Note: the PDK is modified. The flow below ran on IHP SG13G2 with a modified .lib file, in which the cells' delays, pin capacitances and power were randomly rescaled. The results are therefore not those of the original IHP SG13G2. The other PDK files (.lef, .gds, wire RC) are unchanged.

**src/rtl/serial_adc_capture.sv**
```systemverilog
// Serial ADC capture: start pulse, drdy_n wait, daisy-chained word shift-in and a one-deep
// output register. Optional drdy_n timeout is enabled by defining SERIAL_ADC_TIMEOUT_EN.
module serial_adc_capture #(
  parameter int unsigned DATA_WIDTH     = 24,
  parameter int unsigned NUM_CH         = 2,
  parameter int unsigned CLK_DIV        = 4,
  parameter int unsigned START_LEN      = 4,
  parameter int unsigned TIMEOUT_CYCLES = 65535
) (
  input  logic                                          clk,
  input  logic                                          rst,
  input  logic                                          measure,
  input  logic                                          continuous,
  input  logic                                          drdy_n,
  input  logic                                          sdata,
  output logic                                          start,
  output logic                                          sclk,
  output logic [DATA_WIDTH-1:0]                         data_out,
  output logic [((NUM_CH > 1) ? $clog2(NUM_CH) : 1)-1:0] data_ch,
  output logic                                          data_valid,
  input  logic                                          data_ready,
  output logic                                          busy,
  output logic                                          overrun,
  output logic                                          timeout
);

  localparam int unsigned ChW     = (NUM_CH > 1) ? $clog2(NUM_CH) : 1;
  localparam int unsigned BitW    = $clog2(DATA_WIDTH);
  localparam int unsigned DivW    = $clog2(CLK_DIV);
  localparam int unsigned HalfDiv = CLK_DIV / 2;
  localparam int unsigned StartW  = (START_LEN > 1) ? $clog2(START_LEN) : 1;

  typedef enum logic [2:0] {
    StIdle,
    StStartPulse,
    StWaitDrdy,
    StShift,
    StEmit
  } state_e;

  state_e                  state_q, state_d;
  logic                    start_q, start_d;
  logic                    sclk_q, sclk_d;
  logic [DivW-1:0]         div_q, div_d, div_nxt;
  logic [BitW-1:0]         bit_q, bit_d;
  logic [ChW-1:0]          ch_q, ch_d;
  logic [StartW-1:0]       pulse_q, pulse_d;
  logic [DATA_WIDTH-1:0]   shift_q, shift_d;
  logic [DATA_WIDTH-1:0]   data_q, data_d;
  logic [ChW-1:0]          data_ch_q, data_ch_d;
  logic                    valid_q, valid_d;
  logic                    overrun_q, overrun_d;
  logic                    sync1_q, sync1_d;
  logic                    sync2_q, sync2_d;
  logic                    sync3_q, sync3_d;
  logic                    drdy_fall;

`ifdef SERIAL_ADC_TIMEOUT_EN
  localparam int unsigned ToW = $clog2(TIMEOUT_CYCLES + 1);
  logic [ToW-1:0]          to_q, to_d;
  logic                    timeout_q, timeout_d;
`else
  logic                    unused_timeout_cfg;
  assign unused_timeout_cfg = ^TIMEOUT_CYCLES;
`endif

  // sync3 holds the previous synchronized level, so the fall pulse lasts one cycle
  assign drdy_fall = sync3_q & ~sync2_q;
  assign div_nxt   = (div_q == DivW'(CLK_DIV - 1)) ? '0 : div_q + DivW'(1);

  always_comb begin
    state_d   = state_q;
    start_d   = 1'b0;
    sclk_d    = 1'b0;
    div_d     = div_q;
    bit_d     = bit_q;
    ch_d      = ch_q;
    pulse_d   = pulse_q;
    shift_d   = shift_q;
    data_d    = data_q;
    data_ch_d = data_ch_q;
    valid_d   = valid_q & ~data_ready;
    overrun_d = overrun_q;
    sync1_d   = drdy_n;
    sync2_d   = sync1_q;
    sync3_d   = sync2_q;
`ifdef SERIAL_ADC_TIMEOUT_EN
    to_d      = to_q;
    timeout_d = timeout_q;
`endif

    unique case (state_q)
      StIdle: begin
        if (measure) begin
          state_d   = StStartPulse;
          start_d   = 1'b1;
          pulse_d   = '0;
          overrun_d = 1'b0;
`ifdef SERIAL_ADC_TIMEOUT_EN
          timeout_d = 1'b0;
`endif
        end
      end
      StStartPulse: begin
        if (pulse_q == StartW'(START_LEN - 1)) begin
          state_d = StWaitDrdy;
`ifdef SERIAL_ADC_TIMEOUT_EN
          to_d    = '0;
`endif
        end else begin
          start_d = 1'b1;
          pulse_d = pulse_q + StartW'(1);
        end
      end
      StWaitDrdy: begin
        if (drdy_fall) begin
          state_d = StShift;
          div_d   = '0;
          bit_d   = '0;
          ch_d    = '0;
        end
`ifdef SERIAL_ADC_TIMEOUT_EN
        else if (to_q == ToW'(TIMEOUT_CYCLES - 1)) begin
          state_d   = StIdle;
          timeout_d = 1'b1;
        end else begin
          to_d = to_q + ToW'(1);
        end
`endif
      end
      StShift: begin
        div_d  = div_nxt;
        sclk_d = (div_nxt >= DivW'(HalfDiv));
        // Last cycle of the high phase: sclk falls on this edge, so sample now
        if (div_q == DivW'(CLK_DIV - 1)) begin
          shift_d = {shift_q[DATA_WIDTH-2:0], sdata};
          if (bit_q == BitW'(DATA_WIDTH - 1)) begin
            state_d = StEmit;
            bit_d   = '0;
          end else begin
            bit_d = bit_q + BitW'(1);
          end
        end
      end
      StEmit: begin
        if (!valid_q || data_ready) begin
          data_d    = shift_q;
          data_ch_d = ch_q;
          valid_d   = 1'b1;
        end else begin
          overrun_d = 1'b1;
        end
        if (ch_q == ChW'(NUM_CH - 1)) begin
          ch_d    = '0;
          state_d = continuous ? StWaitDrdy : StIdle;
`ifdef SERIAL_ADC_TIMEOUT_EN
          to_d    = '0;
`endif
        end else begin
          ch_d    = ch_q + ChW'(1);
          div_d   = '0;
          state_d = StShift;
        end
      end
      default: state_d = StIdle;
    endcase
  end

  always_ff @(posedge clk) begin
    if (rst) begin
      state_q   <= StIdle;
      start_q   <= 1'b0;
      sclk_q    <= 1'b0;
      div_q     <= '0;
      bit_q     <= '0;
      ch_q      <= '0;
      pulse_q   <= '0;
      shift_q   <= '0;
      data_q    <= '0;
      data_ch_q <= '0;
      valid_q   <= 1'b0;
      overrun_q <= 1'b0;
      sync1_q   <= 1'b1;
      sync2_q   <= 1'b1;
      sync3_q   <= 1'b1;
`ifdef SERIAL_ADC_TIMEOUT_EN
      to_q      <= '0;
      timeout_q <= 1'b0;
`endif
    end else begin
      state_q   <= state_d;
      start_q   <= start_d;
      sclk_q    <= sclk_d;
      div_q     <= div_d;
      bit_q     <= bit_d;
      ch_q      <= ch_d;
      pulse_q   <= pulse_d;
      shift_q   <= shift_d;
      data_q    <= data_d;
      data_ch_q <= data_ch_d;
      valid_q   <= valid_d;
      overrun_q <= overrun_d;
      sync1_q   <= sync1_d;
      sync2_q   <= sync2_d;
      sync3_q   <= sync3_d;
`ifdef SERIAL_ADC_TIMEOUT_EN
      to_q      <= to_d;
      timeout_q <= timeout_d;
`endif
    end
  end

  assign start      = start_q;
  assign sclk       = sclk_q;
  assign data_out   = data_q;
  assign data_ch    = data_ch_q;
  assign data_valid = valid_q;
  assign busy       = (state_q != StIdle);
  assign overrun    = overrun_q;
`ifdef SERIAL_ADC_TIMEOUT_EN
  assign timeout    = timeout_q;
`else
  assign timeout    = 1'b0;
`endif

endmodule
```
**config.mk**
```make
export PLATFORM = ihp-sg13g2
export DESIGN_NAME = serial_adc_capture
export DESIGN_NICKNAME = d
export VERILOG_FILES = /design/src/rtl/serial_adc_capture.sv
export SDC_FILE = /design/constraint.sdc
export NUM_CORES = 1
export LEC_CHECK = 0
export ABC_AREA = 0
export BUFFER_PORTS_ARGS = -buffer_cell sg13g2_buf_2
export CORE_MARGIN = 30
export CORE_UTILIZATION = 45
export DETAILED_ROUTE_END_ITERATION = 16
export HOLD_SLACK_MARGIN = 0.06
export LIB_FILES = /design/modified/sg13g2_stdcell_typ_1p20V_25C.lib
export PLACE_DENSITY = 0.66
export SLEW_MARGIN = 5
export SYNTH_ARGS = -nofsm -noshare
export SYNTH_HDL_FRONTEND = slang
export SYNTH_SLANG_ARGS = --single-unit
```
**constraint.sdc**
```tcl
create_clock -name clk -period 1.17 [get_ports clk]
set_clock_uncertainty 0.15 [all_clocks]
set_input_delay 0.117 -clock clk [delete_from_list [all_inputs] [get_ports clk]]
set_output_delay 0.117 -clock clk [all_outputs]
set_load 0.01 [all_outputs]
```
**ihp-sg13g2_excerpts/config.mk**
```make
# Excerpt of ihp-sg13g2/config.mk
# The design's config.mk overrides what is set with ?=.
export DONT_USE_CELLS += \
sg13g2_lgcp_1 \
sg13g2_sighold \
sg13g2_slgcp_1 \
sg13g2_dfrbp_2
export MIN_ROUTING_LAYER    ?= Metal2
export MAX_ROUTING_LAYER    ?= Metal5
```
**ihp-sg13g2_excerpts/tech.lef**
```lef
# Excerpt of ihp-sg13g2/lef/sg13g2_tech.lef
LAYER Metal2
  TYPE ROUTING ;
  DIRECTION VERTICAL ;
  PITCH 0.48 ;
  WIDTH 0.20 ;
END Metal2
LAYER Metal3
  TYPE ROUTING ;
  DIRECTION HORIZONTAL ;
  PITCH 0.42 ;
  WIDTH 0.20 ;
END Metal3
LAYER Metal4
  TYPE ROUTING ;
  DIRECTION VERTICAL ;
  PITCH 0.48 ;
  WIDTH 0.20 ;
END Metal4
LAYER Metal5
  TYPE ROUTING ;
  DIRECTION HORIZONTAL ;
  PITCH 0.42 ;
  WIDTH 0.20 ;
END Metal5
# Excerpt of ihp-sg13g2/lef/sg13g2_stdcell.lef
SITE CoreSite
  CLASS CORE ;
  SIZE 0.48 BY 3.78 ;
END CoreSite
```
**ihp-sg13g2_excerpts/setRC.tcl**
```tcl
# Excerpt of ihp-sg13g2/setRC.tcl
# kohm/um and pF/um, for estimates until the routed wires are extracted.
set_layer_rc -layer Metal2 -resistance 2.53519E-03 -capacitance 1.69121E-04
set_layer_rc -layer Metal3 -resistance 1.54329E-03 -capacitance 1.82832E-04
set_layer_rc -layer Metal4 -resistance 6.31424E-04 -capacitance 1.66454E-04
set_layer_rc -layer Metal5 -resistance 6.84051E-04 -capacitance 8.57431E-05
set_wire_rc -signal -resistance 2.07259E-03 -capacitance 1.73072E-04
set_wire_rc -clock -resistance 2.48603E-03 -capacitance 1.44812E-04
```
**ihp-sg13g2_excerpts/modified/cells.lib**
```liberty
/* modified .lib (not the original values) */
/* Excerpt of the modified library that the flow read. It holds, for a selection of cell families,
   the type with the most total area after synthesis. It also covers part of the worst setup path
   after synthesis. Some of that path's arcs have their delay table, with only the index points near
   the path's slews and loads. Where several tables fit an arc's edges, the slowest sets its delay;
   tables that set no delay on this path are left out. The other tables are samples, cut to their
   first index points. Everything else is left out. */
/* /design/modified/sg13g2_stdcell_typ_1p20V_25C.lib (modified) */
library (sg13g2_stdcell_typ_1p20V_25C) {
  delay_model : table_lookup;
  capacitive_load_unit (1,pf);
  leakage_power_unit : "1pW";
  time_unit : "1ns";
  voltage_unit : "1V";
  input_threshold_pct_fall : 50;
  input_threshold_pct_rise : 50;
  nom_voltage : 1.2;
  output_threshold_pct_fall : 50;
  output_threshold_pct_rise : 50;
  slew_lower_threshold_pct_fall : 20;
  slew_lower_threshold_pct_rise : 20;
  slew_upper_threshold_pct_fall : 80;
  slew_upper_threshold_pct_rise : 80;
  power_lut_template (POWER_7x7ds1) {
    variable_1 : input_transition_time;
    variable_2 : total_output_net_capacitance;
  }
  lu_table_template (TIMING_DELAY_7x7ds1) {
    variable_1 : input_net_transition;
    variable_2 : total_output_net_capacitance;
  }
  power_lut_template (passive_POWER_7x1ds1) {
    variable_1 : input_transition_time;
  }
  cell (sg13g2_a21oi_1) {
    area : 9.072;
    cell_leakage_power : 139.662;
    pin (Y) {
      direction : "output";
      function : "!((A1*A2)+B1)";
      internal_power () {
        related_pin : "B1";
        rise_power (POWER_7x7ds1) {
          index_1 ("0.0186, 0.0966");
          index_2 ("0.001, 0.0234");
          values ( \
            "0.00185202, 0.00222153", \
            "0.00180293, 0.00201601" \
          );
        }
      }
    }
    pin (A1) {
      direction : "input";
      capacitance : 0.00325503;
    }
    pin (A2) {
      direction : "input";
      capacitance : 0.00329345;
    }
    pin (B1) {
      direction : "input";
      capacitance : 0.00310855;
    }
  }
  cell (sg13g2_a221oi_1) {
    area : 14.5152;
    pin (Y) {
      direction : "output";
      function : "!((A1*A2)+(B1*B2)+C1)";
      timing () {
        related_pin : "B1";
        timing_sense : negative_unate;
        timing_type : combinational;
        when : "(A1 * !A2 * B2 * !C1)";
        cell_rise (TIMING_DELAY_7x7ds1) {
          index_1 ("0.0186, 0.0966");
          index_2 ("0.001, 0.0234, 0.039");
          values ( \
            "0.0916182, 0.284383, 0.416436", \
            "0.117221, 0.312912, 0.445538" \
          );
        }
      }
    }
    pin (A1) {
      direction : "input";
      capacitance : 0.00320387;
    }
    pin (A2) {
      direction : "input";
      capacitance : 0.00324267;
    }
    pin (B1) {
      direction : "input";
      capacitance : 0.00315849;
    }
    pin (B2) {
      direction : "input";
      capacitance : 0.00326224;
    }
    pin (C1) {
      direction : "input";
      capacitance : 0.00308437;
    }
  }
  cell (sg13g2_and2_1) {
    area : 9.072;
    cell_leakage_power : 239.441;
    pin (X) {
      direction : "output";
      function : "(A*B)";
      timing () {
        related_pin : "A";
        timing_sense : positive_unate;
        timing_type : combinational;
        cell_rise (TIMING_DELAY_7x7ds1) {
          index_1 ("0.0186, 0.0966, 0.174");
          index_2 ("0.001, 0.0234, 0.039");
          values ( \
            "0.0576788, 0.117521, 0.155543", \
            "0.0856839, 0.146373, 0.184329", \
            "0.104062, 0.16547, 0.203622" \
          );
        }
      }
    }
    pin (A) {
      direction : "input";
      capacitance : 0.00269511;
    }
    pin (B) {
      direction : "input";
      capacitance : 0.00268829;
    }
  }
  cell (sg13g2_buf_8) {
    area : 23.5872;
    cell_leakage_power : 942.058;
    pin (X) {
      direction : "output";
      function : "A";
      timing () {
        related_pin : "A";
        timing_sense : positive_unate;
        timing_type : combinational;
        cell_rise (TIMING_DELAY_7x7ds1) {
          index_1 ("0.0186, 0.0966, 0.174");
          index_2 ("0.001, 0.1872");
          values ( \
            "0.0519595, 0.119701", \
            "0.087121, 0.155956", \
            "0.109997, 0.180658" \
          );
        }
      }
    }
    pin (A) {
      direction : "input";
      capacitance : 0.00813749;
    }
  }
  cell (sg13g2_dfrbpq_1) {
    area : 48.9888;
    cell_leakage_power : 750.459;
    pin (Q) {
      direction : "output";
      function : "IQ";
      timing () {
        related_pin : "CLK";
        timing_sense : non_unate;
        timing_type : rising_edge;
        cell_rise (TIMING_DELAY_7x7ds1) {
          index_1 ("0.0186, 0.0966");
          index_2 ("0.001, 0.0234");
          values ( \
            "0.135991, 0.192754", \
            "0.168678, 0.225941" \
          );
        }
      }
    }
    pin (CLK) {
      direction : "input";
      capacitance : 0.00271429;
      internal_power () {
        rise_power (passive_POWER_7x1ds1) {
          index_1 ("0.0186, 0.0966, 0.174");
          values ( \
            "0.00994212, 0.00959445, 0.00961821" \
          );
        }
      }
    }
    pin (D) {
      direction : "input";
      capacitance : 0.00139123;
    }
    pin (RESET_B) {
      direction : "input";
      capacitance : 0.00498493;
    }
    ff (IQ,IQN) {
      clear : "RESET_B'";
      clocked_on : "CLK";
      next_state : "D";
    }
  }
  cell (sg13g2_inv_1) {
    area : 5.4432;
    cell_leakage_power : 66.7834;
    pin (Y) {
      direction : "output";
      function : "!(A)";
      timing () {
        related_pin : "A";
        timing_sense : negative_unate;
        timing_type : combinational;
        cell_rise (TIMING_DELAY_7x7ds1) {
          index_1 ("0.0186, 0.0966");
          index_2 ("0.001, 0.0234, 0.039");
          values ( \
            "0.0226212, 0.0933866, 0.140951", \
            "0.0438167, 0.140117, 0.189576" \
          );
        }
      }
    }
    pin (A) {
      direction : "input";
      capacitance : 0.00298215;
    }
  }
  cell (sg13g2_nand2_1) {
    area : 7.2576;
    cell_leakage_power : 116.181;
    pin (Y) {
      direction : "output";
      function : "!(A*B)";
      timing () {
        related_pin : "A";
        timing_sense : negative_unate;
        timing_type : combinational;
        cell_fall (TIMING_DELAY_7x7ds1) {
          index_1 ("0.0186, 0.0966");
          index_2 ("0.001, 0.0234");
          values ( \
            "0.0229135, 0.0943479", \
            "0.0402277, 0.125855" \
          );
        }
      }
      internal_power () {
        related_pin : "B";
        rise_power (POWER_7x7ds1) {
          index_1 ("0.0186, 0.0966");
          index_2 ("0.001, 0.0234, 0.039");
          values ( \
            "0.00180306, 0.00193944, 0.00191662", \
            "0.00166205, 0.00181361, 0.00181841" \
          );
        }
      }
    }
    pin (A) {
      direction : "input";
      capacitance : 0.00328996;
    }
    pin (B) {
      direction : "input";
      capacitance : 0.00339506;
    }
  }
  cell (sg13g2_nor2_1) {
    area : 7.2576;
    cell_leakage_power : 78.7773;
    pin (Y) {
      direction : "output";
      function : "!(A+B)";
      timing () {
        related_pin : "A";
        timing_sense : negative_unate;
        timing_type : combinational;
        cell_rise (TIMING_DELAY_7x7ds1) {
          index_1 ("0.0186, 0.0966");
          index_2 ("0.001, 0.0234");
          values ( \
            "0.0293635, 0.121042", \
            "0.0459274, 0.142828" \
          );
        }
      }
    }
    pin (A) {
      direction : "input";
      capacitance : 0.00331434;
    }
    pin (B) {
      direction : "input";
      capacitance : 0.00318178;
    }
  }
  cell (sg13g2_o21ai_1) {
    area : 9.072;
    cell_leakage_power : 226.686;
    pin (Y) {
      direction : "output";
      function : "!((A1+A2)*B1)";
      timing () {
        related_pin : "A1";
        timing_sense : negative_unate;
        timing_type : combinational;
        cell_rise (TIMING_DELAY_7x7ds1) {
          index_1 ("0.0186, 0.0966, 0.174");
          index_2 ("0.001, 0.0234, 0.039");
          values ( \
            "0.070852, 0.237045, 0.350843", \
            "0.101069, 0.271394, 0.385492", \
            "0.120717, 0.300791, 0.415307" \
          );
        }
      }
    }
    pin (A1) {
      direction : "input";
      capacitance : 0.00502361;
    }
    pin (A2) {
      direction : "input";
      capacitance : 0.00497749;
    }
    pin (B1) {
      direction : "input";
      capacitance : 0.00478235;
    }
  }
  cell (sg13g2_or2_1) {
    area : 9.072;
    cell_leakage_power : 143.619;
    pin (X) {
      direction : "output";
      function : "(A+B)";
    }
    pin (A) {
      direction : "input";
      capacitance : 0.00330813;
    }
    pin (B) {
      direction : "input";
      capacitance : 0.00307814;
    }
  }
  cell (sg13g2_or4_1) {
    area : 14.5152;
    pin (X) {
      direction : "output";
      function : "(A+B+C+D)";
      timing () {
        related_pin : "C";
        timing_sense : positive_unate;
        timing_type : combinational;
        cell_fall (TIMING_DELAY_7x7ds1) {
          index_1 ("0.0966, 0.174");
          index_2 ("0.001, 0.0234, 0.039");
          values ( \
            "0.205296, 0.298683, 0.343222", \
            "0.228157, 0.322458, 0.367052" \
          );
        }
      }
    }
    pin (A) {
      direction : "input";
      capacitance : 0.00346772;
    }
    pin (B) {
      direction : "input";
      capacitance : 0.00334618;
    }
    pin (C) {
      direction : "input";
      capacitance : 0.00330228;
    }
    pin (D) {
      direction : "input";
      capacitance : 0.00319227;
    }
  }
  cell (sg13g2_tiehi) {
    area : 7.2576;
    cell_leakage_power : 87.6798;
    pin (L_HI) {
      direction : "output";
      function : "1";
    }
  }
  cell (sg13g2_xnor2_1) {
    area : 14.5152;
    cell_leakage_power : 186.976;
    pin (Y) {
      direction : "output";
      function : "!(A^B)";
      timing () {
        related_pin : "A";
        timing_sense : non_unate;
        timing_type : combinational;
        cell_rise (TIMING_DELAY_7x7ds1) {
          index_1 ("0.0186, 0.0966, 0.174");
          index_2 ("0.001, 0.0234, 0.039");
          values ( \
            "0.0451488, 0.154724, 0.229368", \
            "0.0680084, 0.181424, 0.25637", \
            "0.0822092, 0.204485, 0.280078" \
          );
        }
      }
    }
    pin (A) {
      direction : "input";
      capacitance : 0.00781429;
    }
    pin (B) {
      direction : "input";
      capacitance : 0.00707275;
    }
  }
}
```
Results with the modified .lib:
* Word level (Yosys, flattened, before mapping)
Index checks and enable logic that the tools add are counted.
Word-level totals: bits of input ports 7, output and inout port bits 31, word-level logic and storage cells 88, bits in registers 69
Operators by class: reductions and logical operators 18, magnitude comparators 1, $add $sub $neg 4, bitwise gates (word level) 5, eq/ne operators 15, muxes and demuxes 30
Operator list (number):
- $ne A2 B2 Y1 const B | 8
- $mux W3 | 5
- $mux W5 | 3
- $pmux W3 S5 | 1
- $mux W2 | 7
- $reduce_and A3 Y1 | 4
- $pmux W5 S2 | 1
- $mux W1 | 8
- $reduce_bool A2 Y1 | 4
- $eq A3 B2 Y1 const B | 2
- $pmux W1 S2 | 3
- $pmux W2 S3 | 1
- $reduce_and A2 Y1 | 3
- $reduce_bool A3 Y1 | 2
- $add A5 B1 Y5 const B | 1
- $eq A5 B5 Y1 const B | 1
- $reduce_and A5 Y1 | 1
- $add A2 B1 Y2 const B | 2
- $eq A2 B2 Y1 const B | 2
- $pmux W2 S2 | 1
- $eq A3 B1 Y1 const B | 1
- $eq A3 B3 Y1 const B | 1
- $logic_not A3 Y1 | 1
- $not A1 Y1 | 3
- 6 further kinds | 7

* Logic depth before layout (Yosys ltp)
word-level depth 4, depth in mapped cells 8, gate-level depth less buffers 4

* Worst setup path after synthesis
Ideal clock, no wire load.
path kind register -> register, start point reg div_q[0], end point reg state_q[0], data arrival time 766 ps, stages on the path, launching flop included 5, setup time 117 ps, required time 903 ps, clock period less this slack 1033 ps, buffers on the path 0, slack 137 ps, cell sequence dfrbpq_1 nand2_1 or4_1 a221oi_1 a221oi_1
Between the ends: word-level cells in the longest chain between the ends 3
Ends and longest elaborated chain:
- start, declared | RTL line 44 | logic [DivW-1:0] div_q, div_d, div_nxt;
- start signal, assigned | RTL line 194 | div_q <= div_d;
- $eq A2 B2 Y1 | RTL line 135 | if (div_q == DivW'(CLK_DIV - 1)) begin
- $ne A2 B2 Y1 (no line)
- $reduce_and A5 Y1 (no line)
- end signal, assigned | RTL line 171 | state_q <= StIdle;
- end signal, assigned | RTL line 191 | state_q <= state_d;
- end, declared | RTL line 41 | state_e state_q, state_d;
Every way passes these cells. A chain may end at the register's enable or synchronous reset.

* Final worst setup path
start point reg state_q[2], end point reg state_q[0]
Between the ends: word-level cells in the longest chain between the ends 3, elaborated cells between the ends (all ways) 12, those cells by class eq/ne: 9; mux: 1; reduce/logical: 2
Ends and longest elaborated chain:
- $eq A3 B2 Y1, or another cell as far along | RTL line 92 | unique case (state_q)
- $ne A2 B2 Y1 (no line)
- $reduce_and A5 Y1 (no line)
Several ways; a longest one is shown, not always the timed one.

* Cells and area after synthesis, for the excerpt's cell types
Instances and area:
- dfrbpq_1 | number 69, area 3380.2 µm²
- nand2_1 | number 110, area 798.3 µm²
- a21oi_1 | number 59, area 535.2 µm²
- buf_8 | number 5, area 117.9 µm²
- a221oi_1 | number 4, area 58.1 µm²
- nor2_1 | number 8, area 58.1 µm²
- inv_1 | number 9, area 49.0 µm²
- xnor2_1 | number 3, area 43.5 µm²
- o21ai_1 | number 4, area 36.3 µm²
- and2_1 | number 3, area 27.2 µm²
- or2_1 | number 3, area 27.2 µm²
- or4_1 | number 1, area 14.5 µm²
- tiehi | number 1, area 7.3 µm²
- types not in the excerpt (16) | number 53, area 524.2 µm²
- total | number 332, area 5677.1 µm²

* Cell delays on the worst setup path before layout
Ideal clock, no wire load.
Launch: path kind register -> register, clock arrival at the launching flip-flop 0.0000 ns
Arc by arc:
- dfrbpq_1 | pins CLK -> Q, transitions rise -> rise, slew at the input 0.0000 ns, fanout 5, load 0.0226 pF, cell delay 0.1829 ns, output arrival 0.1829 ns
- nand2_1 | pins A -> Y, transitions rise -> fall, slew at the input 0.0871 ns, fanout 6, load 0.0218 pF, cell delay 0.1160 ns, output arrival 0.2989 ns
- or4_1 | pins C -> X, transitions fall -> fall, slew at the input 0.1045 ns, fanout 2, load 0.0062 pF, cell delay 0.2292 ns, output arrival 0.5280 ns
- a221oi_1 | pins B1 -> Y, transitions fall -> rise, slew at the input 0.0560 ns, fanout 2, load 0.0063 pF, cell delay 0.1498 ns, output arrival 0.6779 ns
- a221oi_1 | pins B1 -> Y, transitions rise -> fall, slew at the input 0.1429 ns, fanout 1, load 0.0014 pF, cell delay 0.0877 ns, output arrival 0.7656 ns
At the end point: data arrival time 0.7656 ns, required time 0.9027 ns, slack 0.1371 ns

Results with the modified .lib:
==> impl_metrics.json <==
{
  "grt_pass1_vias": 2663,
  "finalHoldViolations": 0,
  "worst_slew_pin_slew_ns": 0.191,
  "track_usage_pct": 4.68,
  "dieArea_sq_um": 29700,
  "grt_start_max_net_pins": 17,
  "drt_iter0_drc": 145,
  "p_total_mw": 4.67,
  "fmax_mhz": 898,
  "antenna_found_initial": 0,
  "h-tree-depth": 4,
  "critPathBufInv": 2,
  "setup_violations": 0,
  "area_delta_synth_final_pct": 25.1,
  "cp-end-kind": "flop",
  "r2r-start": "state_q[2]$_SDFFE_PP0P_",
  "drtPass1Iterations": 6,
  "wl_um": 9370,
  "core_sq_um": 12300,
  "path_cells": "nand3b_1 > buf_1 > inv_1 > a221oi_1 > a221oi_1",
  "clk_path_buf_depth": 2,
  "synth_top_area_share_pct": 59.5,
  "cap_viol_max_count": 0,
  "synth_area_leaders": "dfrbpq_1 60%, nand2_1 14%, a21oi_1 9.4%",
  "ios": 38,
  "ys_seq_elements": 69,
  "drive_gt1_share_pct": 13.6,
  "startpoint_type": "flop",
  "cts.clk_slew.worst_paths_ns": 0.03,
  "io_buffers": 36,
  "ys.flop_type": "dfrbpq_1",
  "std_cell_rows": 29,
  "hold_path.class": "flop to flop",
  "nWellTaps": 0,
  "hp-start": "data_out[12]$_SDFFE_PP0P_",
  "crit_slowest_cell": "a221oi_1",
  "seq_area_frac_synth_pct": 59.5,
  "maxSlewHeadroom_pct": 92.4,
  "violations": "fanout limit",
  "cts.sinks": 69,
  "antenna_cells": 0,
  "die_w_um": 172,
  "via_per_inst": 5.12,
  "routedWlPerCell_um": 19.4,
  "path_max_fanout": 8,
  "place_congestion": 0.493,
  "crit_type": "flop to flop",
  "slowest_delay_ns": 0.21,
  "yosysWarnings": 1,
  "detailed_place_hpwl_um": 7250,
  "start_util_pct": 46.3,
  "critPathRequiredTime_ns": 1.20,
  "ir_worst_vdd_mv": 6.03,
  "cts_buffers": 17,
  "placed_cells": 449,
  "synth_top_cell_by_area": "dfrbpq_1",
  "grt_pass1_wl_um": 15500,
  "p_leak_nw": 519,
  "fin_nets": 482,
  "drv_slew": 0,
  "antenna_left": 0,
  "fin_tns_setup_ns": 0,
  "most-common-layout-cells": "110 x nand2_1, 69 x dfrbpq_1, 69 x tiehi",
  "crit_top_cell": "a221oi_1",
  "layoutNonFillerInstCount": 484,
  "finalCriticalPeriod_ns": 1.11,
  "cp.arrival_ns": 1.15,
  "syn_inst": 332,
  "drcViolationCount": 0,
  "final_common_cell": "nand2_1",
  "setup.worst_path.start": "state_q[2]$_SDFFE_PP0P_",
  "hold_ws_ns": 0.106,
  "vias": 2479,
  "synthesis.area_sq_um": 5680,
  "finish.utilization_pct": 57.9,
  "die_y_um": 172,
  "insertion_delay_ns": 0.30,
  "cts-root-buf": "buf_4",
  "status": "finished, violations left",
  "synth.avg_cell_area_sq_um": 17.1,
  "overflow": 0,
  "drv_fanout": 1,
  "rsz0062_at_grt": "no",
  "fill_cells": 689,
  "power_density_nw_per_um2": 657,
  "tritoncts": "done",
  "synthDistinctLibCells": 29,
  "min_period_over_period_pct": 95.2,
  "cp_top_family": "compound AO/OA/AOI/OAI gates"
}
==> kinds of logic after synthesis <==
group,count (synthesis),share of synthesized area [%]
other,2,0.256
AO/OA/AOI/OAI,71,11.9
flip-flops,69,59.5
buffers and inverters,32,5.82
XOR/XNOR,4,1.02
AND/OR/NAND/NOR,154,21.5
==> cell type report <==
class                   count  area, sq um  area share (%)
flip-flops and latches     69         3380            47.6
multi-input cells         229         1950            27.5
repair buffers             79          758            10.7
tie cells                  70          508            7.16
clock buffers              17          392            5.52
clock inverters            11         59.9           0.843
inverters                   9         49.0           0.690
==> worst min-delay path, delay by kind of cell, from the launching register on <==
kind / cells / cell delay [ns]
simple gates: 1 / 0.03
flops: 1 / 0.15
compound gates: 1 / 0.05
==> state kept, by name, indices dropped and copies added, names as in the netlist <==
| register | flops |
|---|---|
| sync1_q | 1 |
| data_valid | 1 |
| data_out | 24 |
| sync3_q | 1 |
| state_q | 3 |
| bit_q | 5 |
| start | 1 |
| sync2_q | 1 |
| div_q | 2 |
| pulse_q | 2 |
| ch_q | 1 |
| data_ch | 1 |
| shift_q | 24 |
| sclk | 1 |
| overrun | 1 |
==> final timing paths <==
path                                                  end  cells after the start  slack (ns)
worst max register to register    state_q[0]$_SDFFE_PP0P_                      5        0.06
worst min-delay path            data_out[12]$_SDFFE_PP0P_                      2        0.11
worst max-delay path              state_q[0]$_SDFFE_PP0P_                      5        0.06
worst min register to register  data_out[12]$_SDFFE_PP0P_                      2        0.11
==> metrics by stage <==
step	instance area, sq um	setup WS [ns]
after floorplan	6170	0.137
after global placement	6530	0.0948
after detailed placement	6530	0.0590
after CTS	7100	0.0469
after global routing	7100	0.00300
final	7100	0.0564
==> timing repair <==
action | in CTS | in global routing
hold buffers | 7 | 0
setup buffers | 0 | 0
pin swaps | 0 | 0
setup endpoints to repair | 1 | 1
gates resized for setup | 1 | 1
hold endpoints to repair | 39 | 0
gates cloned | 0 | 0
==> Yosys cell counts, types with 4 or more instances <==
cell type	instances
nand2_1	110
dfrbpq_1	69
a21oi_1	59
buf_1	9
inv_1	9
nor2_1	8
buf_2	6
nand3_1	6
nor3_1	6
buf_8	5
nand2b_1	5
a221oi_1	4
nand3b_1	4
o21ai_1	4
==> power breakdown <==
group / switching, mW / internal, mW / total (mW)
Sequential: 0.0207 / 2.91 / 2.93
Clock: 0.628 / 0.816 / 1.44
Combinational: 0.183 / 0.104 / 0.286
==> per-layer routing <==
layer / up-vias / track usage (%) / wire length (um) / share of wire, %
Metal5: - / 0 / 0 / 0
Metal4: 0 / 0 / 154 / 1.6
Metal3: 30 / 7.56 / 4280 / 46
Metal1: 1382 / - / - / -
Metal2: 1067 / 11.6 / 4930 / 53
Power figures use the tool's default switching activity.
